## src/rtl/mem_port_arbiter.sv

```systemverilog
// mem_port_arbiter
//   Shares the single-ported unified I/D memory of the multicycle CPU between
//   the CPU datapath (fetch/LW/SW) and an external port (debug loader / DMA).
//   Each grant runs IDLE -> ACCESS (MEM_LAT cycles) -> RESP (one-cycle ack)
//   -> IDLE, so back-to-back accesses take MEM_LAT+2 cycles.
//
// Ports
//   clk, reset                 clock, synchronous active-high reset
//   cpu_req/we/addr/wdata      CPU request (req held until cpu_ack)
//   cpu_ack, cpu_rdata         CPU completion pulse, last CPU read data
//   ext_req/we/addr/wdata      external request (req held until ext_ack)
//   ext_ack, ext_rdata         external completion pulse, last ext read data
//   mem_en/we/addr/wdata       memory macro controls (addr/wdata 0 when idle)
//   mem_rdata                  memory read data, valid in last ACCESS cycle
//   busy                       transaction in progress (ACCESS or RESP)
//   owner                      current or last grant (0 = CPU, 1 = ext)
//
// Build option
//   MEM_ARB_ROUND_ROBIN_EN     when defined, contention alternates between
//                              ports instead of always favouring the CPU.
module mem_port_arbiter #(
  parameter int AW      = 32,
  parameter int DW      = 32,
  parameter int MEM_LAT = 2
) (
  input  logic          clk,
  input  logic          reset,
  input  logic          cpu_req,
  input  logic          cpu_we,
  input  logic [AW-1:0] cpu_addr,
  input  logic [DW-1:0] cpu_wdata,
  output logic          cpu_ack,
  output logic [DW-1:0] cpu_rdata,
  input  logic          ext_req,
  input  logic          ext_we,
  input  logic [AW-1:0] ext_addr,
  input  logic [DW-1:0] ext_wdata,
  output logic          ext_ack,
  output logic [DW-1:0] ext_rdata,
  output logic          mem_en,
  output logic          mem_we,
  output logic [AW-1:0] mem_addr,
  output logic [DW-1:0] mem_wdata,
  input  logic [DW-1:0] mem_rdata,
  output logic          busy,
  output logic          owner
);

  localparam logic [1:0] S_IDLE   = 2'd0;
  localparam logic [1:0] S_ACCESS = 2'd1;
  localparam logic [1:0] S_RESP   = 2'd2;

  localparam int            CW       = (MEM_LAT > 1) ? $clog2(MEM_LAT) : 1;
  localparam logic [CW-1:0] CNT_INIT = CW'(MEM_LAT - 1);

  logic [1:0]    state;
  logic [CW-1:0] cnt;
  logic          we_q;
  logic [AW-1:0] addr_q;
  logic [DW-1:0] wdata_q;
  logic          owner_q;
  logic          grant_ext;
  logic          contend;

  assign contend = cpu_req & ext_req;

`ifdef MEM_ARB_ROUND_ROBIN_EN
  // last_grant records the winner of the most recent contention only, so a
  // loser that is serviced alone afterwards does not lose its turn again.
  logic last_grant;
  assign grant_ext = ext_req & (~cpu_req | ~last_grant);
`else
  assign grant_ext = ext_req & ~cpu_req;
`endif

  always_ff @(posedge clk) begin
    if (reset) begin
      state     <= S_IDLE;
      cnt       <= '0;
      we_q      <= 1'b0;
      addr_q    <= '0;
      wdata_q   <= '0;
      owner_q   <= 1'b0;
      cpu_rdata <= '0;
      ext_rdata <= '0;
`ifdef MEM_ARB_ROUND_ROBIN_EN
      last_grant <= 1'b1;
`endif
    end else begin
      case (state)
        S_IDLE: begin
          if (cpu_req | ext_req) begin
            owner_q <= grant_ext;
            we_q    <= grant_ext ? ext_we    : cpu_we;
            addr_q  <= grant_ext ? ext_addr  : cpu_addr;
            wdata_q <= grant_ext ? ext_wdata : cpu_wdata;
            cnt     <= CNT_INIT;
            state   <= S_ACCESS;
`ifdef MEM_ARB_ROUND_ROBIN_EN
            if (contend) last_grant <= grant_ext;
`endif
          end
        end
        S_ACCESS: begin
          if (cnt == '0) begin
            if (!we_q) begin
              if (owner_q) ext_rdata <= mem_rdata;
              else         cpu_rdata <= mem_rdata;
            end
            state <= S_RESP;
          end else begin
            cnt <= cnt - CW'(1);
          end
        end
        // RESP always returns to IDLE; that idle cycle lets a requester drop
        // req after its ack without being granted again.
        S_RESP:  state <= S_IDLE;
        default: state <= S_IDLE;
      endcase
    end
  end

  // contend is only consumed by the round-robin build.
  logic unused_contend;
  assign unused_contend = contend;

  always_comb begin
    busy      = (state != S_IDLE);
    mem_en    = (state == S_ACCESS);
    // write strobe only in the first ACCESS cycle (cnt still at its load value)
    mem_we    = mem_en & we_q & (cnt == CNT_INIT);
    mem_addr  = mem_en ? addr_q  : '0;
    mem_wdata = mem_en ? wdata_q : '0;
    cpu_ack   = (state == S_RESP) & ~owner_q;
    ext_ack   = (state == S_RESP) &  owner_q;
    owner     = owner_q;
  end

endmodule
```

## config.mk

```make
export PLATFORM = ihp-sg13g2
export DESIGN_NAME = mem_port_arbiter
export DESIGN_NICKNAME = d
export VERILOG_FILES = /design/src/rtl/mem_port_arbiter.sv
export SDC_FILE = /design/constraint.sdc
export NUM_CORES = 1
export LEC_CHECK = 0
export BUFFER_PORTS_ARGS = -buffer_cell sg13g2_buf_2
export CAP_MARGIN = 0
export CORE_MARGIN = 24
export CORE_UTILIZATION = 40
export DETAILED_ROUTE_END_ITERATION = 7
export GPL_TIMING_DRIVEN = 0
export HOLD_SLACK_MARGIN = 0.12
export PLACE_DENSITY = 0.69
export SLEW_MARGIN = 20
export SYNTH_ARGS = -nofsm -noshare
export SYNTH_HDL_FRONTEND = slang
export SYNTH_SLANG_ARGS = --single-unit
```

## constraint.sdc

```tcl
create_clock -name clk -period 1.4 [get_ports clk]
set_input_delay 0.14 -clock clk [delete_from_list [all_inputs] [get_ports clk]]
set_output_delay 0.14 -clock clk [all_outputs]
set_load 0.005 [all_outputs]
```

After elaboration in Yosys (flattened, before gate mapping)
Cells that the tools add are included.

Logic and storage cells: 42. Register bits after elaboration: 133. Output and inout port bits: 134. Input bits: 166.

Bitwise gates (word level): 10. Reductions and logical operators: 8. Equality and inequality tests: 4. Multiplexer cells: 11. Add/subtract/negate cells: 1.

Operator list (count): 2-to-1 mux 32 bit (4); AND reduction 4 bit (2); AND reduction 2 bit (3); bitwise AND 1 bit (5); 2-to-1 mux 2 bit (2); inequality test 2 bit (second input constant) (2); inverter 1 bit (4); one-hot mux 2 bit (2 select lines) (1); nonzero test 2 bit (2); 2-to-1 mux 1 bit (3); equality test 2 x 1 -> 1 bit (second input constant) (1); equality test 2 bit (second input constant) (1); logical NOT 2 bit (1); one-hot mux 1 bit (2 select lines) (1); bitwise OR 1 bit (1); subtractor 1 bit (second input constant) (1).

Logic depth before layout (Yosys ltp)
Gate-level depths: netlist of the first run.

Depth in word-level cells: 3. Mapped depth: 8. Mapped depth without buffers: 5.

Worst setup path after synthesis of the first run
Ideal clock, no wire load.

Path type: register -> register. Start: register owner_q (netlist: owner). End: register ext_rdata[0]. Stages on the path, launching flop included: 6. Clock period less this slack: 1011 ps. Setup time: 128 ps. Path slack: 389 ps. Required time: 1272 ps. Arrival: 883 ps. Path buffers: 1. Path through: dfrbpq_1 > inv_1 > nor4_2 > buf_8 > nand2_2 > a21oi_2.

Word-level cells in the longest chain between the ends: 1.

Ends and longest elaborated chain: from (decl) (line 61) `logic owner_q;`; from (signal assigned) (line 93) `owner_q <= grant_ext;`; AND reduction 4 bit (no line); to (signal assigned) (line 107) `if (owner_q) ext_rdata <= mem_rdata;`; to (decl) (line 39) `output logic [DW-1:0] ext_rdata,`.

No other way between the ends. A chain may end at the register's enable or synchronous reset.

Worst setup path after layout of the first run
Start: register state[1]. End: output port mem_addr[12].

Word-level cells in the longest chain between the ends: 2.

Ends and longest elaborated chain: from (decl) (line 56) `logic [1:0] state;`; from (signal assigned) (line 78) `state <= S_IDLE;`; from (signal assigned) (line 98) `state <= S_ACCESS;`; from (signal assigned) (line 110) `state <= S_RESP;`; equality test 2 x 1 -> 1 bit (line 129) `mem_en = (state == S_ACCESS);`; 2-to-1 mux 32 bit (line 132) `mem_addr = mem_en ? addr_q : '0;`; to (decl) (line 42) `output logic [AW-1:0] mem_addr,`.

No other way between the ends.

==> impl_metrics.prom, run 1 <==
# TYPE chip_impl_metric gauge
chip_impl_metric{name="grt_pass1_vias",unit=""} 8212
chip_impl_metric{name="io-pin-count",unit=""} 300
chip_impl_info{name="hold_path_class",value="primary input to flip-flop"} 1
chip_impl_metric{name="totalWireLength",unit="um"} 44500
chip_impl_metric{name="start_util",unit="%"} 41.3
chip_impl_metric{name="worst_r2r_path_depth",unit=""} 6
chip_impl_metric{name="die_w",unit="um"} 223
chip_impl_metric{name="post_synth_mux_area_share",unit="%"} 0
chip_impl_info{name="layout.cells.most_common",value="buf_2"} 1
chip_impl_info{name="start_point_of_the_worst_min_delay_path",value="cpu_req"} 1
chip_impl_metric{name="drt-pass1-iter-count",unit=""} 4
chip_impl_info{name="failed_checks",value="fanout limit"} 1
chip_impl_metric{name="globalRouteOverflowTotal",unit=""} 0
chip_impl_metric{name="tightest_slew",unit="ps"} 295
chip_impl_info{name="synth_comb_area_leader",value="compound AO/OA/AOI/OAI gates"} 1
chip_impl_metric{name="fanout_violations",unit=""} 1
chip_impl_metric{name="post_synth_xor_area_fraction",unit="%"} 0
chip_impl_metric{name="setup_viol_count_final",unit=""} 0
chip_impl_metric{name="number_of_buffers_and_inverters_on_the_critical_path",unit=""} 6
chip_impl_metric{name="netSwitchingFraction",unit="%"} 19.7
chip_impl_metric{name="synth_top_cell_area_share",unit="%"} 53.1
chip_impl_metric{name="grt_start_max_net_pins",unit=""} 17
chip_impl_metric{name="power_density",unit="mW/mm2"} 581
chip_impl_metric{name="timing.max_cap.violations",unit=""} 0
chip_impl_metric{name="crit_path_max_incr_delay",unit="ps"} 190
chip_impl_metric{name="synthToLayoutAreaGrowth",unit="%"} 70.7
chip_impl_metric{name="synthesis.yosys.warnings",unit=""} 1
chip_impl_metric{name="num-fill-cells",unit=""} 1303
chip_impl_info{name="cts.root.buffer_cell",value="buf_8"} 1
chip_impl_info{name="top_cells_by_area_in_the_synthesized_netlist",value="dfrbpq_1, nand2_1, a221oi_1"} 1
chip_impl_metric{name="total_switching_power",unit="mW"} 2.39
chip_impl_metric{name="portBuffers",unit=""} 298
chip_impl_metric{name="dp_slack",unit="ps"} -155
chip_impl_metric{name="power_frac_comb",unit="%"} 14.1
chip_impl_metric{name="clock_buffer_depth",unit=""} 3
chip_impl_metric{name="post_synth.cell_area_avg",unit="um2"} 16.5
chip_impl_metric{name="number_of_placement_rows",unit=""} 45
chip_impl_metric{name="final.min_clock_period",unit="ps"} 1400
chip_impl_metric{name="routabilityCongestion",unit=""} 0.598
chip_impl_metric{name="drive_gt1_share",unit="%"} 37.1
chip_impl_metric{name="slew_headroom",unit="%"} 88.2
chip_impl_metric{name="cts.sink_count",unit=""} 133
chip_impl_metric{name="timing_hold_violations_final",unit=""} 0
chip_impl_metric{name="final_critical_path_setup_slack",unit="ps"} 3.20
chip_impl_metric{name="global_route_wire_length_before_repair",unit="um"} 63200
chip_impl_metric{name="aggregate_global_route_resource_usage",unit="%"} 11.6
chip_impl_metric{name="worst-path-stages",unit=""} 8
chip_impl_metric{name="netlist_area",unit="mm2"} 0.0123
chip_impl_metric{name="count_of_inserted_antenna_diode_cells",unit=""} 0
chip_impl_info{name="status",value="finished with violations"} 1
chip_impl_metric{name="cts.reportedPaths.clkPinSlew",unit="ps"} 30
chip_impl_metric{name="crit_fanout",unit=""} 8
chip_impl_metric{name="synth_sequential_area_ratio",unit="%"} 53.1
chip_impl_info{name="timing.rr.start",value="state[0]"} 1
chip_impl_metric{name="num_vias",unit=""} 8036
chip_impl_metric{name="die_footprint",unit="mm2"} 0.0498
chip_impl_metric{name="tritoncts.num_buffers",unit=""} 49
chip_impl_metric{name="synth_cell_type_count",unit=""} 20
chip_impl_metric{name="ant_nets",unit=""} 0
chip_impl_metric{name="simple_gate_area_share_of_the_yosys_netlist",unit="%"} 18.3
chip_impl_metric{name="power.static_leakage",unit="nW"} 754
chip_impl_metric{name="syn-instance-count",unit=""} 741
chip_impl_metric{name="share_seq_of_total_power",unit="%"} 46.1
chip_impl_metric{name="layout.cell_area.non_filler",unit="mm2"} 0.0209
chip_impl_metric{name="finish.net_count",unit=""} 1619
chip_impl_metric{name="worstPathArrival",unit="ps"} 1260
chip_impl_metric{name="worstSkewPairLatency",unit="ps"} 370
chip_impl_metric{name="timing.hold.worst_path_depth",unit=""} 5
chip_impl_metric{name="final_min_period_over_clock_period",unit="%"} 99.8
chip_impl_info{name="most-common-layout-cells",value="buf_2, dlygate4sd3_1, nand2_1"} 1
chip_impl_metric{name="p_clk_share",unit="%"} 39.8
chip_impl_metric{name="via_per_inst",unit=""} 5.52
chip_impl_metric{name="worst_clock_skew",unit="ps"} 5.71
chip_impl_metric{name="floorplan.core_area",unit="mm2"} 0.0297
chip_impl_metric{name="dp_hpwl",unit="um"} 31000
chip_impl_metric{name="drc",unit=""} 0
chip_impl_metric{name="synth-compound-area-share",unit="%"} 20.3
chip_impl_info{name="tritoncts",value="done"} 1
chip_impl_metric{name="cts.htree.levels",unit=""} 5
chip_impl_info{name="worst_path_dominant_cell_family",value="buffers and inverters"} 1
chip_impl_metric{name="multi_input_area",unit="mm2"} 0.00480
chip_impl_info{name="timing.setup.critical_path_class",value="flip-flop to output port"} 1
chip_impl_info{name="rsz0062_at_grt",value="true"} 1
chip_impl_metric{name="floorplan.tapcells",unit=""} 0
chip_impl_metric{name="ff_latch_area",unit="mm2"} 0.00652
chip_impl_metric{name="slew_viol_final",unit=""} 0
chip_impl_metric{name="r2r_setup_slack",unit="ps"} 70
chip_impl_metric{name="die_height",unit="um"} 223
chip_impl_info{name="synth_top_area_cell",value="dfrbpq_1"} 1
chip_impl_info{name="synth_ff_type",value="dfrbpq_1"} 1
chip_impl_info{name="critical_path.slowest_cell",value="dfrbpq_2"} 1
chip_impl_info{name="timing.critical_path.from_type",value="flip-flop"} 1
chip_impl_metric{name="route.detailed.wl_per_inst",unit="um"} 30.5
chip_impl_metric{name="critical_path_required",unit="ps"} 1260
chip_impl_info{name="critPathCaptureType",value="output port"} 1
chip_impl_metric{name="power.internal",unit="mW"} 9.76
chip_impl_metric{name="max_freq",unit="GHz"} 0.716
chip_impl_metric{name="vdd_drop_max",unit="V"} 0.0137
chip_impl_info{name="min_to",value="owner"} 1
chip_impl_metric{name="antenna_found_initial",unit=""} 0
chip_impl_info{name="crit_path_cell_trace",value="nand2b_1, buf_4, buf_8, buf_8, buf_2, buf_8, nor2_2, buf_2"} 1
chip_impl_metric{name="post_place_instance_area",unit="mm2"} 0.0164
chip_impl_info{name="cell_repeated_most_along_the_worst_path",value="buf_8"} 1
chip_impl_metric{name="synth-seq-cells",unit=""} 133
chip_impl_info{name="reg_to_reg_critical_path_endpoint",value="we_q"} 1
chip_impl_metric{name="detail_route.iter0.violations",unit=""} 547
## cell type report
class | count | area share [%]
multi-input combinational | 470 | 22.9
timing repair buffer | 529 | 28.8
clock buffer | 49 | 7.19
inverter | 70 | 1.82
sequential | 133 | 31.2
tie | 133 | 4.61
buffer | 67 | 3.31
clock inverter | 5 | 0.130
## synth_stat cells (all sizes together), types with 2 or more instances
| master | instances |
|---|---|
| buf | 67 |
| a21oi | 130 |
| nand2 | 194 |
| inv | 70 |
| a221oi | 66 |
| nor2 | 68 |
| nand2b | 2 |
| nand3 | 2 |
| nor3 | 3 |
| nor4 | 2 |
| dfrbpq | 133 |
## cell families (layout without fill, tap and decap cells)
group | count (synthesis) | count (layout)
AOI/OAI and AO/OA | 198 | 198
buffers and inverters | 137 | 720
and+or+nand+nor | 272 | 272
DFF | 133 | 133
other | 1 | 133
## what timing repair did
item	4_1_cts	5_1_grt
endpoints found under the setup margin	150	96
pin swaps	2	3
gates resized for setup	36	21
hold buffers	166	0
hold endpoints to repair	129	0
setup buffers	3	1
## layer usage
| metal | wire length, um | up-vias | part of all wire (%) | global-route usage [%] |
|---|---|---|---|---|
| Metal1 | - | 3889 | - | - |
| Metal2 | 21800 | 3765 | 49 | 28.7 |
| Metal3 | 19600 | 373 | 44 | 17.6 |
| Metal4 | 3020 | 9 | 6.8 | 1.24 |
| Metal5 | 26 | - | 0.058 | 0 |
## sequential cells by signal, indices dropped and copies added (netlist names)
name	flops
owner	1
state	2
wdata_q	32
cpu_rdata	32
cnt	1
addr_q	32
ext_rdata	32
we_q	1
## how the worst max path moves through the flow
stage / from / endpoint / slack [ps]
after CTS: state[1] / mem_addr[22] / -10
after floorplan: owner / ext_rdata[0] / 390
final: state[1] / mem_addr[12] / 3
after global placement: state[0] / cpu_rdata[5] / 170
after global routing: state[1] / mem_addr[22] / -80
after detailed placement: state[0] / addr_q[19] / -160
## tightest hold or removal path: cells and delay by family
kind,cells,cell delay (ps)
AND/OR/NAND/NOR,2,90
buffers and inverters,2,160
AO/OA/AOI/OAI,1,100
## through the flow
| step | power [mW] | hold WS [ps] | utilization [%] | setup TNS [ps] | std cells |
|---|---|---|---|---|---|
| 6_report | 12.2 | 157 | 70.4 | 0 | 1456 |
| 3_5_place_dp | 6.89 | 292 | 55.1 | -7450 | 1232 |
| 2_1_floorplan | 6.27 | 239 | - | 0 | 873 |
| 4_1_cts | 12.1 | 137 | 70.1 | -43.3 | 1455 |
| 5_1_grt | 12.5 | 148 | 70.4 | -1820 | 1456 |
| 3_3_place_gp | 6.80 | 285 | 53.6 | 0 | 1171 |
## power by group through the flow
stage | combinational, mW | sequential (mW) | clock, mW
after floorplan | 0.644 | 5.63 | 0
after global routing | 1.84 | 5.62 | 5.07
final | 1.71 | 5.61 | 4.84
after CTS | 1.62 | 5.60 | 4.88
after global placement | 1.17 | 5.63 | 0
after detailed placement | 1.25 | 5.64 | 0
Power figures use the tool's default switching activity.
==> inputs of run 2 (changes only) <==
CORE_MARGIN = default   (was 24)
==> impl_metrics.prom, run 2 (synthesized netlist as in run 1, its figures left out) <==
# TYPE chip_impl_metric gauge
chip_impl_info{name="status",value="finished with violations"} 1
chip_impl_info{name="failed_checks",value="fanout limit"} 1
chip_impl_metric{name="tightest_slew",unit="ps"} 290
chip_impl_metric{name="dp_hpwl",unit="um"} 28800
chip_impl_metric{name="die_footprint",unit="mm2"} 0.0441
chip_impl_metric{name="cts.htree.levels",unit=""} 5
chip_impl_metric{name="power_density",unit="mW/mm2"} 578
chip_impl_metric{name="start_util",unit="%"} 41.3
chip_impl_metric{name="io-pin-count",unit=""} 300
chip_impl_info{name="timing.setup.critical_path_class",value="flip-flop to output port"} 1
chip_impl_metric{name="drt-pass1-iter-count",unit=""} 5
chip_impl_metric{name="worst_clock_skew",unit="ps"} 7.67
chip_impl_metric{name="dp_slack",unit="ps"} -119
chip_impl_metric{name="grt_start_max_net_pins",unit=""} 17
chip_impl_info{name="hold_path_class",value="primary input to flip-flop"} 1
chip_impl_metric{name="totalNegativeSetupSlack",unit="ps"} 0
chip_impl_metric{name="count_of_inserted_antenna_diode_cells",unit=""} 0
chip_impl_metric{name="timing_hold_violations_final",unit=""} 0
chip_impl_metric{name="final_core_utilization",unit="%"} 71.6
chip_impl_info{name="critPathCaptureType",value="output port"} 1
chip_impl_metric{name="route.detailed.wl_per_inst",unit="um"} 30.3
chip_impl_metric{name="via_per_inst",unit=""} 5.59
chip_impl_metric{name="power.static_leakage",unit="nW"} 754
chip_impl_metric{name="aggregate_global_route_resource_usage",unit="%"} 12.5
chip_impl_metric{name="crit_fanout",unit=""} 8
chip_impl_metric{name="slew_viol_final",unit=""} 0
chip_impl_metric{name="layout.cell_area.non_filler",unit="mm2"} 0.0213
chip_impl_metric{name="final_min_period_over_clock_period",unit="%"} 99.1
chip_impl_metric{name="finish.net_count",unit=""} 1623
chip_impl_metric{name="die_height",unit="um"} 210
chip_impl_metric{name="final_critical_path_setup_slack",unit="ps"} 12.6
chip_impl_metric{name="metal4RoutedLength",unit="um"} 3680
chip_impl_metric{name="tritoncts.num_buffers",unit=""} 49
chip_impl_metric{name="max_freq",unit="GHz"} 0.721
chip_impl_info{name="rsz0062_at_grt",value="true"} 1
chip_impl_metric{name="finalHoldWorstSlack",unit="ps"} 146
chip_impl_metric{name="metal2Wirelength",unit="um"} 21900
chip_impl_metric{name="antenna_found_initial",unit=""} 0
chip_impl_metric{name="timing.max_cap.violations",unit=""} 0
chip_impl_info{name="tritoncts",value="done"} 1
chip_impl_metric{name="dp_cells",unit=""} 1232
chip_impl_metric{name="fin_total_pwr",unit="mW"} 12.3
chip_impl_metric{name="portBuffers",unit=""} 298
chip_impl_metric{name="vdd_drop_max",unit="V"} 0.0170
chip_impl_metric{name="floorplan.core_area",unit="mm2"} 0.0297
chip_impl_metric{name="final.min_clock_period",unit="ps"} 1390
chip_impl_info{name="most-common-layout-cells",value="buf_2, dlygate4sd3_1, nand2_1"} 1
chip_impl_metric{name="cts.reportedPaths.clkPinSlew",unit="ps"} 30
chip_impl_metric{name="clock_buffer_depth",unit=""} 3
chip_impl_metric{name="global_route_wire_length_before_repair",unit="um"} 62300
chip_impl_info{name="layout.cells.most_common",value="buf_2"} 1
chip_impl_metric{name="detail_route.iter0.violations",unit=""} 618
chip_impl_metric{name="synthToLayoutAreaGrowth",unit="%"} 73.5
chip_impl_metric{name="num_vias",unit=""} 8164
chip_impl_metric{name="drc",unit=""} 0
chip_impl_metric{name="setup_viol_count_final",unit=""} 0
chip_impl_metric{name="number_of_placement_rows",unit=""} 45
chip_impl_metric{name="grt_pass1_vias",unit=""} 8228
chip_impl_metric{name="slew_headroom",unit="%"} 88.4
chip_impl_info{name="cts.root.buffer_cell",value="buf_8"} 1
chip_impl_metric{name="drive_gt1_share",unit="%"} 38.4
chip_impl_metric{name="cts.sink_count",unit=""} 133
chip_impl_metric{name="worstSkewPairLatency",unit="ps"} 370
chip_impl_metric{name="die_w",unit="um"} 210
chip_impl_metric{name="ant_nets",unit=""} 0
chip_impl_info{name="timing.critical_path.from_type",value="flip-flop"} 1
chip_impl_metric{name="finish.cell_count_without_fillers",unit=""} 1460
chip_impl_metric{name="fanout_violations",unit=""} 1
chip_impl_metric{name="floorplan.tapcells",unit=""} 0
chip_impl_metric{name="post_place_instance_area",unit="mm2"} 0.0164
chip_impl_metric{name="critical_path_required",unit="ps"} 1260
chip_impl_metric{name="routed-wl-metal3",unit="um"} 18600
chip_impl_metric{name="routabilityCongestion",unit=""} 0.602
chip_impl_metric{name="totalWireLength",unit="um"} 44200
chip_impl_metric{name="globalRouteOverflowTotal",unit=""} 0
chip_impl_metric{name="worstPathArrival",unit="ps"} 1250
==> run 2: cell count changes in the layout (fill, tap and decap cells not counted) <==
cell and delta:
buf_8 -4, buf_16 +8, nor2_2 +18, buf_1 +1, nor2_1 -18, buf_4 +2
buf_2 -3
==> run 2: area by class of cell <==
cell class | instances | area [um2]
fill | 1231 | 8460
sequential | 133 | 6520
timing repair buffer | 533 | 6210
multi-input combinational | 470 | 4860
clock buffer | 49 | 1500
tie | 133 | 965
buffer | 67 | 789
inverter | 70 | 381
clock inverter | 5 | 27.2
==> run 2: path summary, 6_finish.rpt <==
kind	depth (start not counted)	to	startpoint	slack (ps)
min reg2reg	2	cpu_rdata[29]	cpu_rdata[29]	300
min	5	addr_q[27]	cpu_req	150
max reg2reg	8	addr_q[4]	state[1]	50
max	8	mem_wdata[21]	state[1]	10
==> run 2: where the power goes <==
group	internal, mW	switching (mW)	total, mW
clock	3.39	1.44	4.84
combinational	0.909	0.930	1.84
sequential	5.54	0.0706	5.61
total	9.84	2.45	12.3
==> run 2: worst max-delay path, cell delays in order, from the launching register on <==
cell and delay [ps]:
dfrbpq_2 190, nand2b_1 110, buf_8 100, buf_16 70, buf_16 80, buf_8 80
buf_16 80, nor2_2 60, buf_2 100
==> run 2: layer usage <==
| metal | vias up | share of wire [%] | track usage [%] |
|---|---|---|---|
| Metal3 | 515 | 42 | 18.8 |
| Metal4 | 15 | 8.3 | 0.950 |
| Metal5 | - | 0.24 | 0 |
| Metal2 | 3738 | 49 | 31.8 |
| Metal1 | 3896 | - | - |
==> run 2: repair_timing <==
| action | 4_1_cts | 5_1_grt |
|---|---|---|
| endpoints found under the setup margin | 149 | 99 |
| gates cloned | 0 | 0 |
| hold buffers | 166 | 0 |
| resized for setup | 35 | 60 |
| setup buffers | 4 | 4 |
| endpoints found under the hold margin | 129 | 0 |
| pin swaps | 2 | 6 |
